==> src/rtl/plab2_proc_fetch_unit.sv <==
// Module: plab2_proc_fetch_unit
// Fetch front-end for the plab2 pipelined processors. Issues sequential imem
// reads, tracks outstanding requests against a credit limit of MAX_INFLIGHT,
// buffers responses together with their PCs and hands them to decode over a
// val/rdy port. A redirect from X squashes every response still in flight.
// Optional feature: define PLAB2_PROC_FETCH_PERF_EN to add the squash_count
// and stall_count performance counter outputs.

`ifndef VC_MEM_REQ_MSG_NBITS
`define VC_MEM_REQ_MSG_NBITS(o_,a_,d_) (3+(o_)+(a_)+$clog2((d_)/8)+(d_))
`endif
`ifndef VC_MEM_RESP_MSG_NBITS
`define VC_MEM_RESP_MSG_NBITS(o_,d_) (3+(o_)+2+$clog2((d_)/8)+(d_))
`endif

module plab2_proc_fetch_unit #(
  parameter int          MAX_INFLIGHT = 2,
  parameter logic [31:0] RESET_PC     = 32'h00000200
) (
  input  logic                                      clk,
  input  logic                                      reset_n,
`ifdef PLAB2_PROC_FETCH_PERF_EN
  output logic [31:0]                               squash_count,
  output logic [31:0]                               stall_count,
`endif
  output logic [`VC_MEM_REQ_MSG_NBITS(8,32,32)-1:0] imemreq_msg,
  output logic                                      imemreq_val,
  input  logic                                      imemreq_rdy,
  input  logic [`VC_MEM_RESP_MSG_NBITS(8,32)-1:0]   imemresp_msg,
  input  logic                                      imemresp_val,
  output logic                                      imemresp_rdy,
  input  logic                                      redirect_val,
  input  logic [31:0]                               redirect_pc,
  output logic                                      inst_val,
  input  logic                                      inst_rdy,
  output logic [31:0]                               inst_msg,
  output logic [31:0]                               inst_pc
);

  localparam int RESP_NBITS = `VC_MEM_RESP_MSG_NBITS(8,32);
  localparam int CW         = $clog2(MAX_INFLIGHT + 1);
  localparam int PW         = (MAX_INFLIGHT > 1) ? $clog2(MAX_INFLIGHT) : 1;

  localparam logic [CW:0]   MAX_OCC  = (CW+1)'(MAX_INFLIGHT);
  localparam logic [CW-1:0] CNT_ONE  = CW'(1);
  localparam logic [PW-1:0] PTR_ONE  = PW'(1);
  localparam logic [PW-1:0] PTR_LAST = PW'(MAX_INFLIGHT - 1);

  // Fetch / response bookkeeping
  logic [31:0]   pc_f;
  logic [31:0]   resp_pc;
  logic [CW-1:0] inflight;
  logic [CW-1:0] drop_cnt;

  // Response buffer: circular queue of {pc, inst}
  logic [31:0]   buf_pc   [MAX_INFLIGHT];
  logic [31:0]   buf_inst [MAX_INFLIGHT];
  logic [PW-1:0] head;
  logic [PW-1:0] tail;
  logic [CW-1:0] count;

  // Handshake decode
  logic [CW:0]   occupancy;
  logic          credit_ok;
  logic          req_fire;
  logic          resp_fire;
  logic          resp_keep;
  logic          resp_squash;
  logic          inst_fire;
  logic [31:0]   resp_data;
  logic          unused_resp_bits;

  function automatic logic [PW-1:0] ptr_inc(input logic [PW-1:0] p);
    return (p == PTR_LAST) ? '0 : p + PTR_ONE;
  endfunction

  // Credit check, handshakes and output steering; imemreq_val is also held low
  // while reset_n is asserted so the request port is quiet during reset
  always_comb begin
    occupancy        = {1'b0, inflight} + {1'b0, count};
    credit_ok        = occupancy < MAX_OCC;
    imemreq_val      = reset_n && !redirect_val && credit_ok;
    imemreq_msg      = {3'd0, 8'd0, pc_f, 2'd0, 32'd0};
    req_fire         = imemreq_val && imemreq_rdy;
    imemresp_rdy     = 1'b1;
    resp_fire        = imemresp_val && imemresp_rdy;
    resp_data        = imemresp_msg[31:0];
    resp_keep        = resp_fire && !redirect_val && (drop_cnt == '0);
    resp_squash      = resp_fire && !resp_keep;
    inst_val         = (count != '0) && !redirect_val;
    inst_fire        = inst_val && inst_rdy;
    inst_msg         = buf_inst[head];
    inst_pc          = buf_pc[head];
    unused_resp_bits = ^imemresp_msg[RESP_NBITS-1:32];
  end

  // Control state: fetch PC, response PC, in-flight/drop counters and queue
  // pointers. On a redirect every outstanding response (already-doomed ones
  // included, since inflight counts them too) becomes a drop, which keeps
  // back-to-back redirects from double counting.
  always_ff @(posedge clk or negedge reset_n) begin
    if (!reset_n) begin
      pc_f     <= RESET_PC;
      resp_pc  <= RESET_PC;
      inflight <= '0;
      drop_cnt <= '0;
      head     <= '0;
      tail     <= '0;
      count    <= '0;
    end else if (redirect_val) begin
      pc_f     <= redirect_pc;
      resp_pc  <= redirect_pc;
      inflight <= inflight - CW'(resp_fire);
      drop_cnt <= inflight - CW'(resp_fire);
      head     <= '0;
      tail     <= '0;
      count    <= '0;
    end else begin
      if (req_fire) begin
        pc_f <= pc_f + 32'd4;
      end
      if (req_fire && !resp_fire) begin
        inflight <= inflight + CNT_ONE;
      end else if (!req_fire && resp_fire) begin
        inflight <= inflight - CNT_ONE;
      end
      if (resp_fire && (drop_cnt != '0)) begin
        drop_cnt <= drop_cnt - CNT_ONE;
      end
      if (resp_keep) begin
        tail    <= ptr_inc(tail);
        resp_pc <= resp_pc + 32'd4;
      end
      if (inst_fire) begin
        head <= ptr_inc(head);
      end
      if (resp_keep && !inst_fire) begin
        count <= count + CNT_ONE;
      end else if (!resp_keep && inst_fire) begin
        count <= count - CNT_ONE;
      end
    end
  end

  // Buffer storage: write the accepted response at the tail slot
  always_ff @(posedge clk or negedge reset_n) begin
    if (!reset_n) begin
      for (int i = 0; i < MAX_INFLIGHT; i++) begin
        buf_pc[i]   <= '0;
        buf_inst[i] <= '0;
      end
    end else if (resp_keep) begin
      buf_pc[tail]   <= resp_pc;
      buf_inst[tail] <= resp_data;
    end
  end

`ifdef PLAB2_PROC_FETCH_PERF_EN
  // Performance counters: discarded responses and credit-limited issue cycles
  always_ff @(posedge clk or negedge reset_n) begin
    if (!reset_n) begin
      squash_count <= '0;
      stall_count  <= '0;
    end else begin
      squash_count <= squash_count + 32'(resp_squash);
      stall_count  <= stall_count + 32'(!redirect_val && !credit_ok);
    end
  end
`endif

endmodule

==> config.mk <==
export PLATFORM = asap7
export DESIGN_NAME = plab2_proc_fetch_unit
export DESIGN_NICKNAME = d
export VERILOG_FILES = /design/src/rtl/plab2_proc_fetch_unit.sv
export SDC_FILE = /design/constraint.sdc
export NUM_CORES = 1
export LEC_CHECK = 0
export ABC_AREA = 1
export ABC_CLOCK_PERIOD_IN_PS = 330
export BUFFER_PORTS_ARGS = -buffer_cell BUFx2_ASAP7_75t_R
export CORE_UTILIZATION = 58
export CORNER = TC
export DETAILED_ROUTE_END_ITERATION = 7
export PLACE_DENSITY_LB_ADDON = 0.12
export SLEW_MARGIN = 20
export SYNTH_ARGS = -nofsm -noshare
export SYNTH_HDL_FRONTEND = slang
export SYNTH_SLANG_ARGS = --single-unit
==> constraint.sdc <==
# times in ps, capacitances in fF
create_clock -name clk -period 330 [get_ports clk]
set_input_delay 16.5 -clock clk [delete_from_list [all_inputs] [get_ports clk]]
set_output_delay 16.5 -clock clk [all_outputs]
set_load 5 [all_outputs]
==> metrics.cfg, run 1 <==
[status]
outcome = finished, violations left
violations = negative setup slack

[routing]
drc_errors = 0
wl_m2_mm = 1.40
vias = 13300
viasPerCell = 6.51
antenna_left = 0
drt-initial-drc-count = 236
wl_m3_mm = 1.96
wl_m4_um = 403
drt_wl_total_mm = 3.86
dr.pass1.iters = 4
wl_per_cell_um = 1.90

[logic_synthesis]
synth_xor_area_share_pct = 2.28
syn_avg_cell_area_um2 = 0.133
synth_cell_type_count = 35
ys_ff_latch = 198
synth_comb_area_leader = simple AND/OR/NAND/NOR gates
syn_inst = 1322
synthTopCellsByArea = DFFASRHQNx1 43%, NOR2x1 12%, NAND2x1 8.3%, AO21x1 6.0%, OAI21x1 5.4%
synthSimpleGateAreaFrac_pct = 23.9
synth_top_area_share_pct = 42.7
synth-compound-area-share_pct = 21.5
synth_adder_area_share_pct = 0
ys_seq_area_share_pct = 42.7
yosys.area.top_type = DFFASRHQNx1
yosys_warnings = 1
syn-cell-area_um2 = 176

[worst_setup_path]
reg2regPathDepth = 8
max_stage_delay_ps = 70
setup.worst_path.start_class = register
crit_chain = INVx1 > NOR2x1 > AND3x2 > NAND2x2 > BUFx8 > NAND2x1 > OA21x2 > BUFx2
r2r_slack_ps = -5
crit_required_ps = 397
crit_fanout = 57
worst-setup-path-type = reg -> reg
cp-end-kind = register
cp_top_family = simple AND/OR/NAND/NOR gates
reg2reg_to = buf_inst[0]
cp.arrival_ps = 402
cp_num_buf_inv = 3
cp_slowest_cell = DFFASRHQNx1
timing.rr.start = drop_cnt[0]

[grt]
grt_start_max_net_pins = 131
grt_first_pass_wirelength_mm = 5.82
grt_overflow_total = 0
grt_pass1_vias = 11900
gr-usage-all-layers_pct = 11.7

[placed_design]
gp_congestion = 0.578
dp_hpwl_mm = 2.50
dp.cells = 1758
portBuffers = 167
postPlaceCellArea_um2 = 194

[floorplan]
rows = 64
die_height_um = 19.4
num_io_pins = 229
die_w_um = 19.4
initial_core_util_pct = 58.7
die_area_um2 = 377
core_area_um2 = 300

[timing]
relSlewSlack_pct = 33.8
setup_slack_ps = -5.06
final.period_utilization_pct = 102
tightest_slew_ps = 212
setup_violations = 8
layout_min_cycle_time_ps = 335
fmax_ghz = 2.98
hold_viol = 0
rsz0062_at_grt = true
fin_skew_ps = 7.45
slew_violations = 0

[power_and_ir_drop]
ir_drop_uv = 6330
powerDensity_nw_per_um2 = 17900
p_leak_nw = 153

[finish]
drive_gt1_share_pct = 35.5
n_antenna_cell = 0
mostFrequentLayoutCells = 346 x BUFx2, 227 x NOR2x1, 199 x TIEHIx1, 198 x DFFASRHQNx1, 167 x NAND2x1
final_cell_area_um2 = 222
final_common_cell = BUFx2
nets = 1981
final-instance-count-excl-fill = 2035
areaGrowthSynthToFinish_pct = 26.2

[cts]
cts_tree = done
insertion_delay_ps = 88
clockRootBuffer = BUFx4
clk_path_buf_depth = 2
htreeDepth = 4
cts_made_buffers = 17
cts_sinks = 198
clk_pin_slew_ps = 18

[hold_path]
hp-class = in -> async

[run]
drv_cap = 0

[worst max path at each step]
stage	startpoint	endpoint	depth (start not counted)	slack, ps
finish	drop_cnt[0]	buf_inst[0]	8	-5
global route	head	inst_msg[5]	5	-5
CTS	head	inst_pc[20]	4	3
detailed placement	redirect_val	pc_f[21]	8	26
global placement	redirect_val	pc_f[21]	8	28
floorplan	pc_f[4]	pc_f[20]	8	54
[metal layers]
metal	part of all wire [%]	track usage, %
M3	51	23.8
M6	0	0
M5	2.7	2.68
M7	0	0
M4	10	2.78
M2	36	27.9
[power breakdown]
part           leakage, nW  internal [mW]  total (mW)  switching [mW]
clock                 6.92          0.274       0.527           0.252
sequential            35.6           1.07        1.32           0.252
combinational          111           1.05        2.13            1.08
[flip-flops by register name, indices dropped and copies added, names as in the netlist]
register	flops
buf_inst	64
buf_pc	64
pc_f	31
resp_pc	31
count	2
drop_cnt	2
inflight	2
head	1
tail	1
[timing repair]
action,in CTS,in global routing
hold buffers,224,2
endpoints found under the hold margin,329,2
endpoints found under the setup margin,0,68
setup buffers,0,7
gates resized for setup,0,68
[kinds of logic after synthesis]
logic type | count (synthesis)
AO/OA/AOI/OAI | 369
other | 2
AND/OR/NAND/NOR | 464
buffers and inverters | 264
XOR/XNOR | 25
flip-flops | 198
[stage by stage]
step                      TNS, ps  setup WS (ps)  total power, mW  hold slack [ps]  util [%]
after floorplan                 0           54.0             2.80            -10.2         -
after global placement          0           28.5             3.09             40.2      64.9
after detailed placement        0           25.7             3.11             40.8      64.9
after CTS                       0           3.13             3.73            0.229      72.0
after global routing        -51.8          -5.14             4.10             1.24      74.0
final                       -27.8          -5.06             3.98             1.88      74.0
[Yosys cell counts]
| cell type | count |
|---|---|
| NOR2x1 | 236 |
| DFFASRHQNx1 | 198 |
| NAND2x1 | 167 |
| INVx1 | 136 |
| AO21x1 | 120 |
| BUFx2 | 98 |
| OA21x2 | 84 |
| OAI21x1 | 82 |
| AO21x2 | 58 |
| XOR2x2 | 21 |
| AND2x2 | 20 |
| AOI21x1 | 18 |
| BUFx6f | 14 |
| AND3x1 | 10 |
| OR3x1 | 10 |
| BUFx3 | 9 |
| NAND3x1 | 6 |
| NOR3x1 | 6 |
| AO221x1 | 4 |
| XNOR2x2 | 4 |
| INVx4 | 3 |
| NAND2x2 | 3 |
| BUFx4f | 2 |
| NOR2x2 | 2 |
| AND2x4 | 1 |
| AND3x2 | 1 |
| AO31x2 | 1 |
| AOI22x1 | 1 |
| BUFx12f | 1 |
| INVx2 | 1 |
| NAND3x2 | 1 |
| OAI22x1 | 1 |
| OR2x2 | 1 |
| TIEHIx1 | 1 |
| TIELOx1 | 1 |
[worst reg2reg max path, stage delays in order, from the launching register on]
cell	delay [ps]
DFFASRHQNx1	70
INVx1	16
NOR2x1	14
AND3x2	48
NAND2x2	21
BUFx8	40
NAND2x1	63
OA21x2	25
BUFx2	18
[layout make-up]
cell class,instances,area [um^2]
clock buffer,24,4.34
clock inverter,6,0.510
fill,1557,77.7
inverter,140,6.27
multi-input combinational,858,84.3
sequential,198,75.1
tap,128,3.73
tie,244,10.7
timing repair buffer,437,36.9
(Power assumes the default switching activity.)
==> run 2: changes to the inputs <==
- ABC_AREA: 1 -> not set
- CORE_UTILIZATION: 58 -> 57
==> metrics.cfg, run 2 <==
[logic_synthesis]
syn-cell-area_um2 = 159  ; -9.4%
yosys.area.top_type = DFFASRHQNx1
ys_ff_latch = 198  ; unchanged
ys_async_sr_fraction_pct = 100  ; unchanged
yosys_warnings = 1  ; unchanged
synth_cell_type_count = 32  ; -8.6%
synthTopCellsByArea = DFFASRHQNx1 47%, OA21x2 8.9%, AO21x1 8.9%, NAND2x1 5.9%, BUFx2 5.6%
yosys.cell_count.top_type = DFFASRHQNx1
synth_top_area_share_pct = 47.2  ; +4.4 points
syn_avg_cell_area_um2 = 0.136  ; +2.6%
synth_common_cells = 198 x DFFASRHQNx1, 162 x AO21x1, 139 x INVx1, 139 x OA21x2, 122 x BUFx2
syn_inst = 1167  ; -12%
ys_seq_area_share_pct = 47.2  ; +4.4 points
synth_top_flop_cell = DFFASRHQNx1

[routing]
drt-initial-drc-count = 371  ; +57%
vias = 13100  ; -1.5%
antenna_left = 0  ; unchanged
drt_wl_total_mm = 3.75  ; -2.8%
drc_errors = 0  ; unchanged
viasPerCell = 6.90  ; +6.0%
wl_per_cell_um = 1.98  ; +4.5%
dr.pass1.iters = 4  ; unchanged

[finish]
ff_latch_area_um2 = 75.1  ; unchanged
largest_registers = buf_inst x64, buf_pc x64
n_antenna_cell = 0  ; unchanged
mostFrequentLayoutCells = 403 x BUFx2, 199 x TIEHIx1, 198 x DFFASRHQNx1, 162 x AO21x1, 139 x OA21x2
areaGrowthSynthToFinish_pct = 28.4
nets = 1845  ; -6.9%
multi_input_area_um2 = 69.1  ; -18%
num-fill-cells = 1365  ; -12%
final_common_cell = BUFx2
drive_gt1_share_pct = 38.5  ; +3.0 points

[floorplan]
initial_core_util_pct = 58.1  ; -0.55 points
num_io_pins = 229  ; unchanged
die_w_um = 18.7  ; -3.6%
rows = 61  ; -4.7%
die_area_um2 = 350  ; -7.0%
core_area_um2 = 274  ; -8.5%
die_height_um = 18.7  ; -3.6%

[run]
drv_cap = 0  ; unchanged

[power_and_ir_drop]
powerDensity_nw_per_um2 = 15900  ; -12%
ir_drop_uv = 11800  ; +86%
p_leak_nw = 139  ; -9.1%
total_power_mw = 3.24  ; -19%

[grt]
gr-usage-all-layers_pct = 12.9  ; +1.2 points
grt_pass1_vias = 12000  ; +0.86%
grt_start_max_net_pins = 94  ; -28%
grt_overflow_total = 0  ; unchanged
grt_first_pass_wirelength_mm = 5.91  ; +1.4%

[cts]
cts_tree = done
clk_path_buf_depth = 2  ; unchanged
cts_sinks = 198  ; unchanged
htreeDepth = 4  ; unchanged
clk_pin_slew_ps = 20  ; +2 ps
cts_made_buffers = 17  ; unchanged
clockRootBuffer = BUFx4
insertion_delay_ps = 87  ; about the same

[hold_path]
hp-class = in -> reg
min_from = redirect_pc[3]

[timing]
setup_tns_ps = 0  ; +27.8 ps
setup_violations = 0  ; -8
fmax_ghz = 3.04  ; +1.9%
hold_slack_ps = 3.86  ; +1.98 ps
layout_min_cycle_time_ps = 329  ; -6.29 ps
hold_viol = 0  ; unchanged
relSlewSlack_pct = 30.5  ; -3.3 points
slew_violations = 0  ; unchanged
fin_skew_ps = 6.63  ; -0.824 ps
tightest_slew_ps = 223  ; +10.6 ps
final.period_utilization_pct = 99.6  ; -1.9 points

[worst_setup_path]
crit_required_ps = 314  ; -83 ps
crit_fanout = 48  ; -16%
cp-end-kind = primary output
timing.rr.start = pc_f[5]
worst-setup-path-type = reg -> out
setup.worst_path.start_class = register
cp.arrival_ps = 312  ; -89 ps
crit_path_start = head

[placed_design]
dp_hpwl_mm = 2.51  ; +0.43%
gp_congestion = 0.580  ; +0.21%
portBuffers = 167  ; unchanged

[status]
outcome = completed

-- run 2: worst paths after layout --
path / end / slack, ps / cells past startpoint
worst max-delay path: inst_msg[26] / 1 / 5
worst min-delay path: pc_f[3] / 4 / 5
worst max register to register: pc_f[31] / 7 / 5
worst min register to register: buf_pc[38] / 58 / 1
max in group asynchronous: resp_pc[9] / 212 / 6
min in group asynchronous: buf_pc[17] / 10 / 5
-- run 2: critical path, stage by stage (launching register included) --
cell and delay (ps):
DFFASRHQNx1 66, BUFx6f 29, BUFx12f 28, NAND2x1 28, OA21x2 25, BUFx2 27
-- run 2: kinds of logic (layout without fill, tap and decap cells) --
| logic type | after synthesis | count (layout) | share of synthesized area, % |
|---|---|---|---|
| and+or+nand+nor | 324 | 324 | 18.8 |
| AOI/OAI and AO/OA | 368 | 368 | 23.3 |
| buffers and inverters | 263 | 624 | 9.55 |
| DFF | 198 | 198 | 47.2 |
| other | 2 | 244 | 0.0550 |
| xor gates and xnor gates | 12 | 12 | 1.21 |
-- run 2: layout make-up --
class	instances	share of cell area (%)
sequential	198	36.7
multi-input combinational	704	33.8
timing repair buffer	456	17.3
tie	244	5.22
inverter	139	2.98
clock buffer	19	1.83
tap	122	1.74
clock inverter	10	0.449
-- run 2: power by group --
group          leakage (nW)  switching [mW]  internal, mW  total, mW
clock network          6.68           0.261         0.250      0.511
registers              34.2           0.166          1.02       1.18
logic                  98.4           0.795         0.755       1.55
-- run 2: timing repair --
action | CTS | global route
setup buffers | 2 | 0
endpoints found under the hold margin | 150 | 3
hold buffers | 234 | 3
gates resized for setup | 0 | 6
setup endpoints to repair | 61 | 18
cloned | 0 | 0
-- run 2: through the flow --
step / cell area (um^2) / setup WS (ps) / instances / util (%)
floorplan: 170 / 25.1 / 1409 / -
global placement: 182 / 20.6 / 1623 / 66.3
detailed placement: 182 / 16.3 / 1623 / 66.3
CTS: 203 / 4.65 / 1888 / 74.3
global route: 204 / -0.875 / 1892 / 74.6
finish: 204 / 1.23 / 1892 / 74.6
-- run 2: routing by layer --
| layer | global-route usage (%) | wire length (um) | vias up |
|---|---|---|---|
| M7 | 0 | 0 | - |
| M6 | 0 | 0 | 0 |
| M5 | 2.35 | 86 | 0 |
| M4 | 3.54 | 544 | 121 |
| M3 | 27.3 | 1910 | 1096 |
| M2 | 30.2 | 1210 | 7001 |
| M1 | - | - | 4839 |
==> run 3: changes to the inputs <==
- ABC_CLOCK_PERIOD_IN_PS: 330 -> not set
- RECOVER_POWER: not set -> 50
==> metrics.cfg, run 3 (same netlist as run 2, synthesis figures left out) <==
[routing]
dr.pass1.iters = 4  ; unchanged
vias = 13100  ; +0.31%
wl_m3_mm = 1.92  ; +0.42%
wl_per_cell_um = 1.99  ; about the same
wl_m2_mm = 1.21  ; +0.50%
drc_errors = 0  ; unchanged
drt-initial-drc-count = 364  ; -1.9%
wl_m4_um = 535  ; -1.7%
drt_wl_total_mm = 3.76  ; about the same
viasPerCell = 6.92  ; +0.31%
antenna_left = 0  ; unchanged

[timing]
layout_min_cycle_time_ps = 325  ; -3.72 ps
tightest_slew_ps = 425  ; +203 ps
fin_skew_ps = 7.41  ; +0.782 ps
final.period_utilization_pct = 98.5  ; -1.1 points
setup_violations = 0  ; unchanged
hold_viol = 0  ; unchanged
slew_violations = 87  ; +87
relSlewSlack_pct = -33.0  ; -63 points
setup_tns_ps = 0  ; unchanged
fmax_ghz = 3.08  ; +1.1%

[cts]
cts_tree = done
insertion_delay_ps = 87  ; about the same
cts_made_buffers = 17  ; unchanged
cts_sinks = 198  ; unchanged
clk_pin_slew_ps = 21  ; about the same
clk_path_buf_depth = 2  ; unchanged
htreeDepth = 4  ; unchanged
clockRootBuffer = BUFx4

[worst_setup_path]
cp_num_buf_inv = 2  ; -1
crit_chain = AND4x1 > BUFx3 > NAND2x1 > BUFx6f > NAND2x1 > OA21x2
setup.worst_path.start_class = register
worst-setup-path-type = reg -> reg
reg2reg_to = buf_pc[48]
max_stage_delay_ps = 73  ; +7 ps
cp.arrival_ps = 391  ; +79 ps
r2r_slack_ps = 5  ; -2 ps
worst-path-stages = 6  ; +1
crit_path_start = drop_cnt[0]
reg2regPathDepth = 6  ; +1
cp-end-kind = register
cp_top_family = simple AND/OR/NAND/NOR gates
crit_required_ps = 396  ; +83 ps
crit_fanout = 63  ; +31%
cp_slowest_cell = DFFASRHQNx1
timing.rr.start = drop_cnt[0]
cpMostUsedCell = NAND2x1

[grt]
grt_pass1_vias = 12000  ; unchanged
grt_first_pass_wirelength_mm = 5.91  ; unchanged
grt_start_max_net_pins = 94  ; unchanged
gr-usage-all-layers_pct = 12.9  ; unchanged
grt_overflow_total = 0  ; unchanged

[floorplan]
rows = 61  ; unchanged
num_io_pins = 229  ; unchanged
die_w_um = 18.7  ; unchanged
die_area_um2 = 350  ; unchanged
initial_core_util_pct = 58.1  ; unchanged
die_height_um = 18.7  ; unchanged
core_area_um2 = 274  ; unchanged

[finish]
final_common_cell = BUFx2
largest_registers = buf_inst x64, buf_pc x64
mostFrequentLayoutCells = 411 x BUFx2, 199 x TIEHIx1, 198 x DFFASRHQNx1, 162 x AO21x1, 139 x OA21x2
final-instance-count-excl-fill = 1892  ; unchanged
areaGrowthSynthToFinish_pct = 28.1
final_cell_area_um2 = 204  ; -0.30%
n_antenna_cell = 0  ; unchanged
drive_gt1_share_pct = 38.5  ; unchanged
nets = 1845  ; unchanged

[power_and_ir_drop]
p_int_mw = 2.02  ; -0.11%
p_comb_share_pct = 47.7  ; about the same
switching_share_pct = 37.7  ; about the same
p_switching_mw = 1.22  ; about the same
p_leak_nw = 138  ; -0.84%
clkPwrFrac_pct = 15.8  ; about the same
seqPwrFrac_pct = 36.5  ; about the same
powerDensity_nw_per_um2 = 15900  ; +0.23%
ir_drop_uv = 11800  ; about the same

[status]
violations = max-slew violations
outcome = finished, violations left

[placed_design]
postPlaceCellArea_um2 = 182  ; unchanged
portBuffers = 167  ; unchanged
gp_congestion = 0.580  ; unchanged
dp_hpwl_mm = 2.51  ; unchanged
dp.cells = 1623  ; unchanged

[hold_path]
whs_path_depth = 5  ; unchanged
min_to = pc_f[3]
hp-class = in -> reg
min_from = redirect_pc[3]

[run]
drv_cap = 0  ; unchanged

-- run 3: changes by cell type in the layout (fill, tap and decap cells not counted) --
cell and change:
BUFx2 +8, BUFx3 -4, BUFx6f -2, BUFx24 -1
BUFx5 -1
-- run 3: timing repair --
| item | 4_1_cts | 5_1_grt |
|---|---|---|
| setup buffers | 2 | 0 |
| endpoints found under the hold margin | 150 | 3 |
| setup endpoints to repair | 61 | 18 |
| hold buffers | 234 | 3 |
| cloned | 0 | 0 |
| gates resized for setup | 0 | 6 |
-- run 3: cell type report --
type,instances,area (um^2)
Inverter,139,6.09
Sequential cell,198,75.1
Tie cell,244,10.7
Multi-Input combinational cell,704,69.1
Tap cell,122,3.56
Clock inverter,10,0.919
Timing Repair Buffer,456,34.7
Clock buffer,19,3.75
Fill cell,1373,70.1
-- run 3: through the flow --
step,setup slack (ps),utilization [%],power (mW),hold slack [ps]
floorplan,25.1,-,2.34,-10.2
global placement,20.6,66.3,2.60,42.6
detailed placement,16.3,66.3,2.62,42.8
CTS,4.65,74.3,3.23,0.174
global route,-0.875,74.4,3.34,-0.0996
finish,4.95,74.4,3.24,2.84
-- run 3: how the worst max path moves through the flow --
stage	to	slack [ps]
finish	buf_pc[48]	5
global route	inst_msg[26]	-0.9
CTS	resp_pc[27]	5
detailed placement	pc_f[31]	16
global placement	pc_f[31]	21
floorplan	pc_f[27]	25
-- run 3: worst reg2reg max path: cells and delay by family (launching register included) --
kind / cells / stage delay [ps]
AO/OA/AOI/OAI: 1 / 26
buffers and inverters: 2 / 77
flip-flops: 1 / 73
AND/OR/NAND/NOR: 3 / 128
-- run 3: metal layers --
layer / vias to the layer above / global-route usage (%) / share of wire, %
M7: - / 0 / 0
M6: 0 / 0 / 0
M5: 0 / 2.35 / 2.3
M4: 111 / 3.54 / 14
M3: 1087 / 27.3 / 51
M2: 7061 / 30.2 / 32
M1: 4839 / - / -
-- run 3: power groups by stage --
stage	Combinational, mW	Clock (mW)	Sequential (mW)
2_1_floorplan	1.15	0	1.18
3_3_place_gp	1.41	0	1.19
3_5_place_dp	1.42	0	1.20
4_1_cts	1.54	0.515	1.18
5_1_grt	1.61	0.533	1.20
6_report	1.55	0.512	1.18
